**config.mk**
```make
export PLATFORM = asap7
export DESIGN_NAME = scancode2ascii_fifo
export DESIGN_NICKNAME = d
export VERILOG_FILES = /design/src/rtl/scancode2ascii_fifo.sv
export SDC_FILE = /design/constraint.sdc
export NUM_CORES = 1
export LEC_CHECK = 0
export BUFFER_PORTS_ARGS = -buffer_cell BUFx2_ASAP7_75t_R
export CAP_MARGIN = 40
export CORE_MARGIN = 1
export CORE_UTILIZATION = 40
export CORNER = TC
export DETAILED_ROUTE_END_ITERATION = 7
export PLACE_DENSITY = 0.67
export SLEW_MARGIN = 20
export SYNTH_ARGS = -nofsm -noshare
export SYNTH_HDL_FRONTEND = slang
export SYNTH_SLANG_ARGS = --single-unit
```
**constraint.sdc**
```tcl
# times in ps, capacitances in fF
create_clock -name clk -period 490 [get_ports clk]
set_input_delay 24.5 -clock clk [delete_from_list [all_inputs] [get_ports clk]]
set_output_delay 24.5 -clock clk [all_outputs]
set_load 2 [all_outputs]
```
**src/rtl/scancode2ascii_fifo.sv**
```systemverilog
// scancode2ascii_fifo: PS/2 set-2 parser with JIS-106 ASCII mapping into a first-word-fall-through FIFO
module scancode2ascii_fifo #(
    parameter int DEPTH         = 8,
    parameter bit DROP_UNMAPPED = 1'b1
) (
    input  logic                     clk,
    input  logic                     i_sclr_n,
    input  logic [7:0]               i_scancode,
    input  logic                     i_valid,
    input  logic                     i_ready,
    output logic [7:0]               o_ascii,
    output logic                     o_valid,
    output logic                     o_shift,
    output logic                     o_capslock,
    output logic [$clog2(DEPTH):0]   o_count,
    output logic                     o_overflow
);
    localparam int AW = $clog2(DEPTH);
    localparam logic [AW:0] FULL = (AW + 1)'(DEPTH);
    localparam logic [1:0] IDLE = 2'd0, BRK = 2'd1, EXT = 2'd2, EXT_BRK = 2'd3;
    logic [1:0] state_q, state_d;
    logic lshift_q, lshift_d, rshift_q, rshift_d, caps_q, caps_d, held_q, held_d;
    logic ign, acc, pre_f0, pre_e0, evt, mk, is_ls, is_rs, is_caps, shift, alpha, push, pop, full, wr, ovf_d;
    logic [7:0] lo, hi, ch, push_ch;
    logic [7:0] mem_q [DEPTH];
    logic [AW-1:0] wr_q, wr_d, rd_q, rd_d;
    logic [AW:0] cnt_q, cnt_d;
    logic ovf_q;
    // state bit 0 marks a pending break, bit 1 an extended prefix
    assign ign     = i_scancode == 8'hE1 || (i_scancode >= 8'hE2 && i_scancode != 8'hF0);
    assign acc     = i_valid && !ign;
    assign pre_f0  = !state_q[0] && i_scancode == 8'hF0;
    assign pre_e0  = state_q == IDLE && i_scancode == 8'hE0;
    assign evt     = acc && !pre_f0 && !pre_e0;
    assign mk      = evt && !state_q[0];
    assign is_ls   = !state_q[1] && i_scancode == 8'h12;
    assign is_rs   = !state_q[1] && i_scancode == 8'h59;
    assign is_caps = !state_q[1] && i_scancode == 8'h58;
    assign state_d = !acc ? state_q : pre_f0 ? {state_q[1], 1'b1} : pre_e0 ? EXT : IDLE;
    assign lshift_d = evt && is_ls ? mk : lshift_q;
    assign rshift_d = evt && is_rs ? mk : rshift_q;
    assign held_d   = evt && is_caps ? mk : held_q;
    assign caps_d   = caps_q ^ (mk && is_caps && !held_q);
    always_comb begin
        lo = 8'h00;
        hi = 8'h00;
        if (state_q[1]) begin
            lo = i_scancode == 8'h5A ? 8'h0D : i_scancode == 8'h4A ? 8'h2F : 8'h00;
            hi = lo;
        end else begin
            case (i_scancode)
                8'h1C: {lo, hi} = "aA";
                8'h32: {lo, hi} = "bB";
                8'h21: {lo, hi} = "cC";
                8'h23: {lo, hi} = "dD";
                8'h24: {lo, hi} = "eE";
                8'h2B: {lo, hi} = "fF";
                8'h34: {lo, hi} = "gG";
                8'h33: {lo, hi} = "hH";
                8'h43: {lo, hi} = "iI";
                8'h3B: {lo, hi} = "jJ";
                8'h42: {lo, hi} = "kK";
                8'h4B: {lo, hi} = "lL";
                8'h3A: {lo, hi} = "mM";
                8'h31: {lo, hi} = "nN";
                8'h44: {lo, hi} = "oO";
                8'h4D: {lo, hi} = "pP";
                8'h15: {lo, hi} = "qQ";
                8'h2D: {lo, hi} = "rR";
                8'h1B: {lo, hi} = "sS";
                8'h2C: {lo, hi} = "tT";
                8'h3C: {lo, hi} = "uU";
                8'h2A: {lo, hi} = "vV";
                8'h1D: {lo, hi} = "wW";
                8'h22: {lo, hi} = "xX";
                8'h35: {lo, hi} = "yY";
                8'h1A: {lo, hi} = "zZ";
                8'h16: {lo, hi} = "1!";
                8'h1E: {lo, hi} = "2\"";
                8'h26: {lo, hi} = "3#";
                8'h25: {lo, hi} = "4$";
                8'h2E: {lo, hi} = "5%";
                8'h36: {lo, hi} = "6&";
                8'h3D: {lo, hi} = "7'";
                8'h3E: {lo, hi} = "8(";
                8'h46: {lo, hi} = "9)";
                8'h45: {lo, hi} = {"0", 8'h00};
                8'h4E: {lo, hi} = "-=";
                8'h55: {lo, hi} = "^~";
                8'h6A: {lo, hi} = "\\|";
                8'h54: {lo, hi} = {"@", 8'h60};
                8'h5B: {lo, hi} = "[{";
                8'h4C: {lo, hi} = ";+";
                8'h52: {lo, hi} = ":*";
                8'h5D: {lo, hi} = "]}";
                8'h41: {lo, hi} = ",<";
                8'h49: {lo, hi} = ".>";
                8'h4A: {lo, hi} = "/?";
                8'h51: {lo, hi} = "__";
                8'h29: {lo, hi} = "  ";
                8'h66: {lo, hi} = 16'h0808;
                8'h5A: {lo, hi} = 16'h0D0D;
                8'h76: {lo, hi} = 16'h1B1B;
                default: ;
            endcase
        end
    end
    assign shift   = lshift_q | rshift_q;
    assign alpha   = lo >= "a" && lo <= "z";
    assign ch      = (alpha ? shift ^ caps_q : shift) ? hi : lo;
    assign push    = mk && !(is_ls || is_rs || is_caps) && (ch != 8'h00 || !DROP_UNMAPPED);
    assign push_ch = ch != 8'h00 ? ch : 8'hFF;
    assign o_valid = cnt_q != '0;
    assign pop     = o_valid && i_ready;
    assign full    = cnt_q == FULL;
    assign wr      = push && (!full || pop);
    assign wr_d    = wr ? wr_q + AW'(1) : wr_q;
    assign rd_d    = pop ? rd_q + AW'(1) : rd_q;
    assign cnt_d   = cnt_q + (AW + 1)'(wr) - (AW + 1)'(pop);
    assign ovf_d   = ovf_q || (push && full && !pop);
    always_ff @(posedge clk) begin
        if (!i_sclr_n) begin
            state_q  <= IDLE;
            lshift_q <= 1'b0;
            rshift_q <= 1'b0;
            caps_q   <= 1'b0;
            held_q   <= 1'b0;
            wr_q     <= '0;
            rd_q     <= '0;
            cnt_q    <= '0;
            ovf_q    <= 1'b0;
        end else begin
            state_q  <= state_d;
            lshift_q <= lshift_d;
            rshift_q <= rshift_d;
            caps_q   <= caps_d;
            held_q   <= held_d;
            wr_q     <= wr_d;
            rd_q     <= rd_d;
            cnt_q    <= cnt_d;
            ovf_q    <= ovf_d;
        end
    end
    always_ff @(posedge clk) begin
        if (i_sclr_n && wr) mem_q[wr_q] <= push_ch;
    end
    assign o_ascii    = o_valid ? mem_q[rd_q] : 8'h00;
    assign o_shift    = shift;
    assign o_capslock = caps_q;
    assign o_count    = cnt_q;
    assign o_overflow = ovf_q;
endmodule

```
==> results.sh, run 1 <==
export IMPL_synthFlopType="DFFHQNx1"
export IMPL_die_h_um=15.9
export IMPL_timing_rr_end="o_count[2]"
export IMPL_power_w=0.000718
export IMPL_route_detailed_drc=0
export IMPL_hold_violations=0
export IMPL_crit_path_top_delay_cell="DFFHQNx1"
export IMPL_cts_buffer_depth=2
export IMPL_yosys_warnings=1
export IMPL_rsz0062_at_grt="false"
export IMPL_netlist_top_cells_area="DFFHQNx1 32%, NAND2x1 12%, OA21x2 8.5%, OA211x2 5.4%, INVx1 3.7%"
export IMPL_hold_path_class="in2reg"
export IMPL_final_core_util_pct=43.2
export IMPL_vdd_drop_max_v=0.00244
export IMPL_grt_pass1_wl_mm=2.46
export IMPL_route_m4_wl_um=147
export IMPL_seq_area_frac_synth_pct=31.7
export IMPL_netlist_area_um2=77.3
export IMPL_start_util_pct=40.6
export IMPL_synth_comb_area_leader="simple AND/OR/NAND/NOR gates"
export IMPL_via_per_inst=7.43
export IMPL_gr_total_overflow=0
export IMPL_max_stage_delay_ps=58
export IMPL_cp_required_ps=542
export IMPL_holdBufCountCts=0
export IMPL_drive_gt1_share_pct=36.4
export IMPL_synth_largest_area_cell="DFFHQNx1"
export IMPL_wl_m2_um=578
export IMPL_globalplace_congestion=0.554
export IMPL_die_w_um=15.9
export IMPL_min_from="i_sclr_n"
export IMPL_crit_buf_inv=1
export IMPL_min_path_cells=2
export IMPL_clock_skew_ps=4.53
export IMPL_synthTopCellsByCount="103 x NAND2x1, 84 x DFFHQNx1, 66 x INVx1, 64 x OA21x2, 36 x OA211x2"
export IMPL_synth_top_area_share_pct=31.7
export IMPL_rows=51
export IMPL_ctsResizeCount=0
export IMPL_clk_pin_slew_ps=24
export IMPL_syn_num_nets=645
export IMPL_fin_ws_ps=52.3
export IMPL_max_slew_margin_rel_pct=53.5
export IMPL_n_antenna_cell=0
export IMPL_place_area_um2=80.5
export IMPL_grt_max_degree=34
export IMPL_worst_pin_slew_ps=149
export IMPL_design_core_area_um2=190
export IMPL_p_leak_nw=81.2
export IMPL_yosys_area_share_simple_pct=30.3
export IMPL_r2r_cells=12
export IMPL_status="complete, no violations"
export IMPL_cp_end_kind="flip-flop"
export IMPL_cts_tree="built"
export IMPL_setup_viol=0
export IMPL_async_reset_ff_share_pct=0
export IMPL_avgSynthCellArea_um2=0.122
export IMPL_grtUsageTotal_pct=7.41
export IMPL_fin_nets=678
export IMPL_vias=5739
export IMPL_wl_m3_um=761
export IMPL_synth_compound_area_share_pct=25.3
export IMPL_ff2ff_setup_slack_ps=52
export IMPL_syn_to_final_growth_pct=6.49
export IMPL_numCtsBuffers=9
export IMPL_drt_iter0_markers=114
export IMPL_synth_most_common_cell="NAND2x1"
export IMPL_worstHoldEndpoint="state_q[0]"
export IMPL_htreeDepth=3
export IMPL_path_max_fanout=4
export IMPL_finalSetupTns_ps=0
export IMPL_hpwl_mm=1.11
export IMPL_numClockSinks=84
export IMPL_port_buffers=27
export IMPL_p_per_area_mw_per_mm2=8730
export IMPL_critPathLaunchType="flip-flop"
export IMPL_final_area_um2=82.3
export IMPL_ys_ff_latch=84
export IMPL_die_area_um2=253
export IMPL_final_antenna_net_count=0
export IMPL_post_drt_wl_per_cell_um=1.97
export IMPL_postCtsSetupRepairBufs=0
export IMPL_clkLatencyLatePin_ps=64
export IMPL_period_needed_ps=438
export IMPL_wirelength_mm=1.52
export IMPL_worstSetupPathType="reg2reg"
export IMPL_synthAdderAreaFrac_pct=0.264
export IMPL_pre_cts_slack_ps=-1.55
export IMPL_grt_pass1_vias=5281
export IMPL_path_cells="INVx1, AO21x1, OR5x1, OR4x1, OAI21x1, AND4x1, OAI21x1, AO21x1, FAx1, XNOR2x2, XNOR2x2, AND2x2"
export IMPL_max_cap_violations=0
export IMPL_synthCells=632
export IMPL_synth_xor_xnor_area_share_pct=1.45
export IMPL_first_pass_iters=4
export IMPL_layout_worst_path_cycle_share_pct=89.3
export IMPL_ios=28
export IMPL_finalMaxSlewViolations=0
export IMPL_reg2reg_from="state_q[1]"
export IMPL_clockRootBuffer="BUFx4"
export IMPL_synth_cell_types=42
export IMPL_fmax_mhz=2280
export IMPL_path_delay_family="simple AND/OR/NAND/NOR gates"
export IMPL_cp_data_arrival_time_ps=490
export IMPL_num_fill_cells=936
[cell usage in the layout, fill, tap and decap left out, types with 5 or more instances in the layout]
master    instances
BUFx2            31
OR2x2             7
XNOR2x2           6
AND4x1           15
AO32x1            8
OA21x2           64
BUFx3            32
OAI21x1           7
NOR2x1            6
INVx1            66
AOI21x1          10
BUFx4             9
AO21x1           31
AO22x1            6
BUFx6f            7
OR5x1            11
OR3x1            26
DFFHQNx1         83
AND2x2           26
AND3x1           29
OR4x1            13
OA211x2          36
NAND2x1         103
AO222x2           5
[routing by layer]
metal  track usage (%)  vias up  part of all wire [%]
M7                   0        -                     0
M6                   0        0                     0
M5                1.68        0                   2.0
M4                1.96       32                   9.7
M3                15.3      354                    50
M2                16.9     3083                    38
M1                   -     2270                     -
[stage by stage]
step | instances | hold WS [ps]
after global routing | 772 | 0.123
after global placement | 756 | 52.1
after CTS | 772 | 0.625
after floorplan | 632 | 37.5
after detailed placement | 756 | 51.8
final | 772 | 2.62
[how the worst max path moves through the flow]
| stage | from | endpoint | slack [ps] | depth (start not counted) |
|---|---|---|---|---|
| floorplan | i_scancode[5] | o_count[2] | 19 | 17 |
| global placement | i_scancode[6] | o_count[2] | 6 | 14 |
| detailed placement | i_scancode[6] | o_count[2] | -2 | 14 |
| CTS | state_q[1] | o_count[2] | 55 | 12 |
| global route | state_q[1] | o_count[2] | 39 | 12 |
| finish | state_q[1] | o_count[2] | 52 | 12 |
[worst reg2reg max path: stages, from the launching register on]
cell and delay (ps):
DFFHQNx1 58, INVx1 23, AO21x1 34, OR5x1 41
OR4x1 46, OAI21x1 21, AND4x1 45, OAI21x1 16
AO21x1 27, FAx1 26, XNOR2x2 42, XNOR2x2 28
AND2x2 19
[power breakdown]
group	internal (W)	total (W)	switching, W
combinational	0.000156	0.000299	0.000143
sequential	0.000258	0.000293	0.0000348
clock	0.0000617	0.000126	0.0000642
total	0.000476	0.000718	0.000242
[cells by family after synthesis]
group / Yosys count
buffers and inverters: 113
flip-flops: 84
AND/OR/NAND/NOR: 251
adder cells (fa/ha/maj): 1
AO/OA/AOI/OAI: 176
XOR/XNOR: 7
[sequential cells by signal, summed over array words and instances (netlist names), named ones only]
name	flops
lshift_q	1
mem_q	64
rshift_q	1
o_overflow	1
wr_q	3
rd_q	3
held_q	1
o_capslock	1
o_count	4
state_q	2
[cell type report]
cell class | instances | area [um^2] | share of cell area (%)
Tap cell | 102 | 2.97 | 3.62
Clock buffer | 16 | 1.74 | 2.11
Multi-Input combinational cell | 435 | 44.2 | 53.7
Inverter | 69 | 3.06 | 3.72
Sequential cell | 84 | 24.5 | 29.8
Timing Repair Buffer | 66 | 5.79 | 7.04
(Power assumes the default switching activity.)
==> run 2, diff against run 1 <==
PLACE_DENSITY = 0.69   (was 0.67)
clock period = 361 ps   (was 490 ps; I/O delays follow)
==> run 2 against run 1 <==
Against the previous run:
- the flow now finishes with violations (negative setup slack)
- die area is the same
- worst setup slack got worse by 110 ps
- maximum frequency is 5.3% higher
- first-iteration DRC count increased by 38%
- sequential share of layout area shrank 3.5 points
- critical path depth unchanged
- wire length up 11%
- combinational power up 62%
==> results.sh, run 2 (synthesized netlist as in run 1, its figures left out) <==
export IMPL_status="complete, but fails checks"
export IMPL_violations="negative setup slack"
export IMPL_grt_pass1_wl_mm=2.72
export IMPL_path_cells="INVx1, AO21x1, OR5x1, OR4x1, OAI21x1, AND4x2, OAI21x1, AO21x1, FAx1, XNOR2x2, XNOR2x2, AND2x2"
export IMPL_design_core_area_um2=190
export IMPL_route_detailed_drc=0
export IMPL_p_per_area_mw_per_mm2=11200
export IMPL_max_cap_violations=0
export IMPL_fin_nets=765
export IMPL_p_leak_nw=101
export IMPL_clock_skew_ps=4.45
export IMPL_die_area_um2=253
export IMPL_cp_end_kind="flip-flop"
export IMPL_wirelength_mm=1.69
export IMPL_final_common_cell="BUFx3"
export IMPL_ios=28
export IMPL_drt_iter0_markers=157
export IMPL_gr_total_overflow=0
export IMPL_cts_buffer_depth=2
export IMPL_clockRootBuffer="BUFx4"
export IMPL_numCtsBuffers=9
export IMPL_power_w=0.00105
export IMPL_path_max_fanout=3
export IMPL_globalplace_congestion=0.549
export IMPL_fin_cells=859
export IMPL_final_antenna_net_count=0
export IMPL_via_per_inst=7.22
export IMPL_fmax_mhz=2410
export IMPL_fin_ws_ps=-54.5
export IMPL_cp_required_ps=415
export IMPL_regMostFlops="mem_q"
export IMPL_finalSetupTns_ps=-2591
export IMPL_drive_gt1_share_pct=46.9
export IMPL_port_buffers=27
export IMPL_max_stage_delay_ps=59
export IMPL_hold_path_class="in2reg"
export IMPL_numClockSinks=84
export IMPL_worst_pin_slew_ps=101
export IMPL_num_fill_cells=929
export IMPL_htreeDepth=3
export IMPL_rsz0062_at_grt="true"
export IMPL_syn_to_final_growth_pct=20.7
export IMPL_setup_viol=71
export IMPL_cts_tree="built"
export IMPL_hpwl_mm=1.20
export IMPL_rows=51
export IMPL_cp_data_arrival_time_ps=470
export IMPL_start_util_pct=40.6
export IMPL_largest_register_ffs=64
export IMPL_dp_cells=822
export IMPL_worstSetupPathType="reg2reg"
export IMPL_die_h_um=15.9
export IMPL_period_needed_ps=415
export IMPL_max_slew_margin_rel_pct=68.4
export IMPL_final_core_util_pct=49.0
export IMPL_grt_max_degree=65
export IMPL_grtUsageTotal_pct=8.27
export IMPL_crit_path_top_delay_cell="DFFHQNx1"
export IMPL_critPathLaunchType="flip-flop"
export IMPL_layout_worst_path_cycle_share_pct=115
export IMPL_vdd_drop_max_v=0.00398
export IMPL_path_delay_family="simple AND/OR/NAND/NOR gates"
export IMPL_hold_violations=0
export IMPL_clkLatencyLatePin_ps=65
export IMPL_die_w_um=15.9
export IMPL_n_antenna_cell=0
export IMPL_clk_pin_slew_ps=27
export IMPL_final_cell_mix="95 x BUFx3, 87 x NAND2x1, 83 x DFFHQNx1"
export IMPL_post_drt_wl_per_cell_um=1.97
export IMPL_finalMaxSlewViolations=0
export IMPL_first_pass_iters=4
export IMPL_grt_pass1_vias=5750
export IMPL_vias=6206
export IMPL_crit_buf_inv=1
==> run 2: changes by cell type in the layout (fill, tap and decap cells not counted), moves of 7 or more <==
cell / delta
BUFx3: +63
BUFx6f: +20
NAND2x1: -16
NAND2x2: +16
AND2x2: -7
AND2x4: +7
==> run 2: what timing repair did <==
item,CTS,global route
resized for setup,31,15
hold endpoints to repair,1,0
setup buffers,9,5
cloned,7,1
hold buffers,1,0
setup endpoints to repair,70,71
pin swaps,26,14
==> run 2: where the power goes <==
group / leakage [nW] / internal (W) / total, W / switching (W)
registers: 18.3 / 0.000350 / 0.000386 / 0.0000354
logic: 80.6 / 0.000259 / 0.000485 / 0.000226
clock network: 2.15 / 0.0000704 / 0.000175 / 0.000105
==> run 2: final timing paths <==
kind	cells past startpoint	to	slack, ps	start
max	12	o_count[2]	-54	state_q[1]
min	4	state_q[1]	1	i_sclr_n
max reg2reg	12	o_count[2]	-54	state_q[1]
min reg2reg	1	mem_q[1][7]	51	mem_q[1][7]
==> run 2: metal layers <==
layer | GRT usage [%] | vias up | routed length (um)
M3 | 17.2 | 366 | 851
M5 | 1.63 | 0 | 31
M6 | 0 | 0 | 0
M1 | - | 2444 | -
M7 | 0 | - | 0
M4 | 2.14 | 30 | 159
M2 | 19.0 | 3366 | 649
==> run 2: worst register-to-register path: cells and delay by family, from the launching register on <==
kind / cells / stage delay, ps
buffers and inverters: 1 / 15
AND/OR/NAND/NOR: 4 / 146
flip-flops: 1 / 59
XOR/XNOR: 2 / 69
adder cells (fa/ha/maj): 1 / 25
AO/OA/AOI/OAI: 4 / 90
==> run 2: final cells by class <==
class                   instances  area, um^2  share of cell area [%]
clock buffers                  11        1.24                    1.33
clock inverters                 5       0.729                   0.781
inverters                      69        3.12                    3.34
multi-input cells             435        45.8                    49.1
flip-flops and latches         84        24.5                    26.3
well taps                     102        2.97                    3.19
repair buffers                153        14.9                    15.9
==> run 2: stage by stage <==
| stage | instance area (um^2) | hold WS (ps) | worst slack (ps) |
|---|---|---|---|
| floorplan | 79.2 | 31.1 | -88.4 |
| global placement | 88.2 | 50.9 | -104 |
| detailed placement | 88.2 | 51.2 | -109 |
| CTS | 92.5 | 0.718 | -56.4 |
| global route | 93.3 | 2.67 | -64.3 |
| finish | 93.3 | 1.21 | -54.5 |
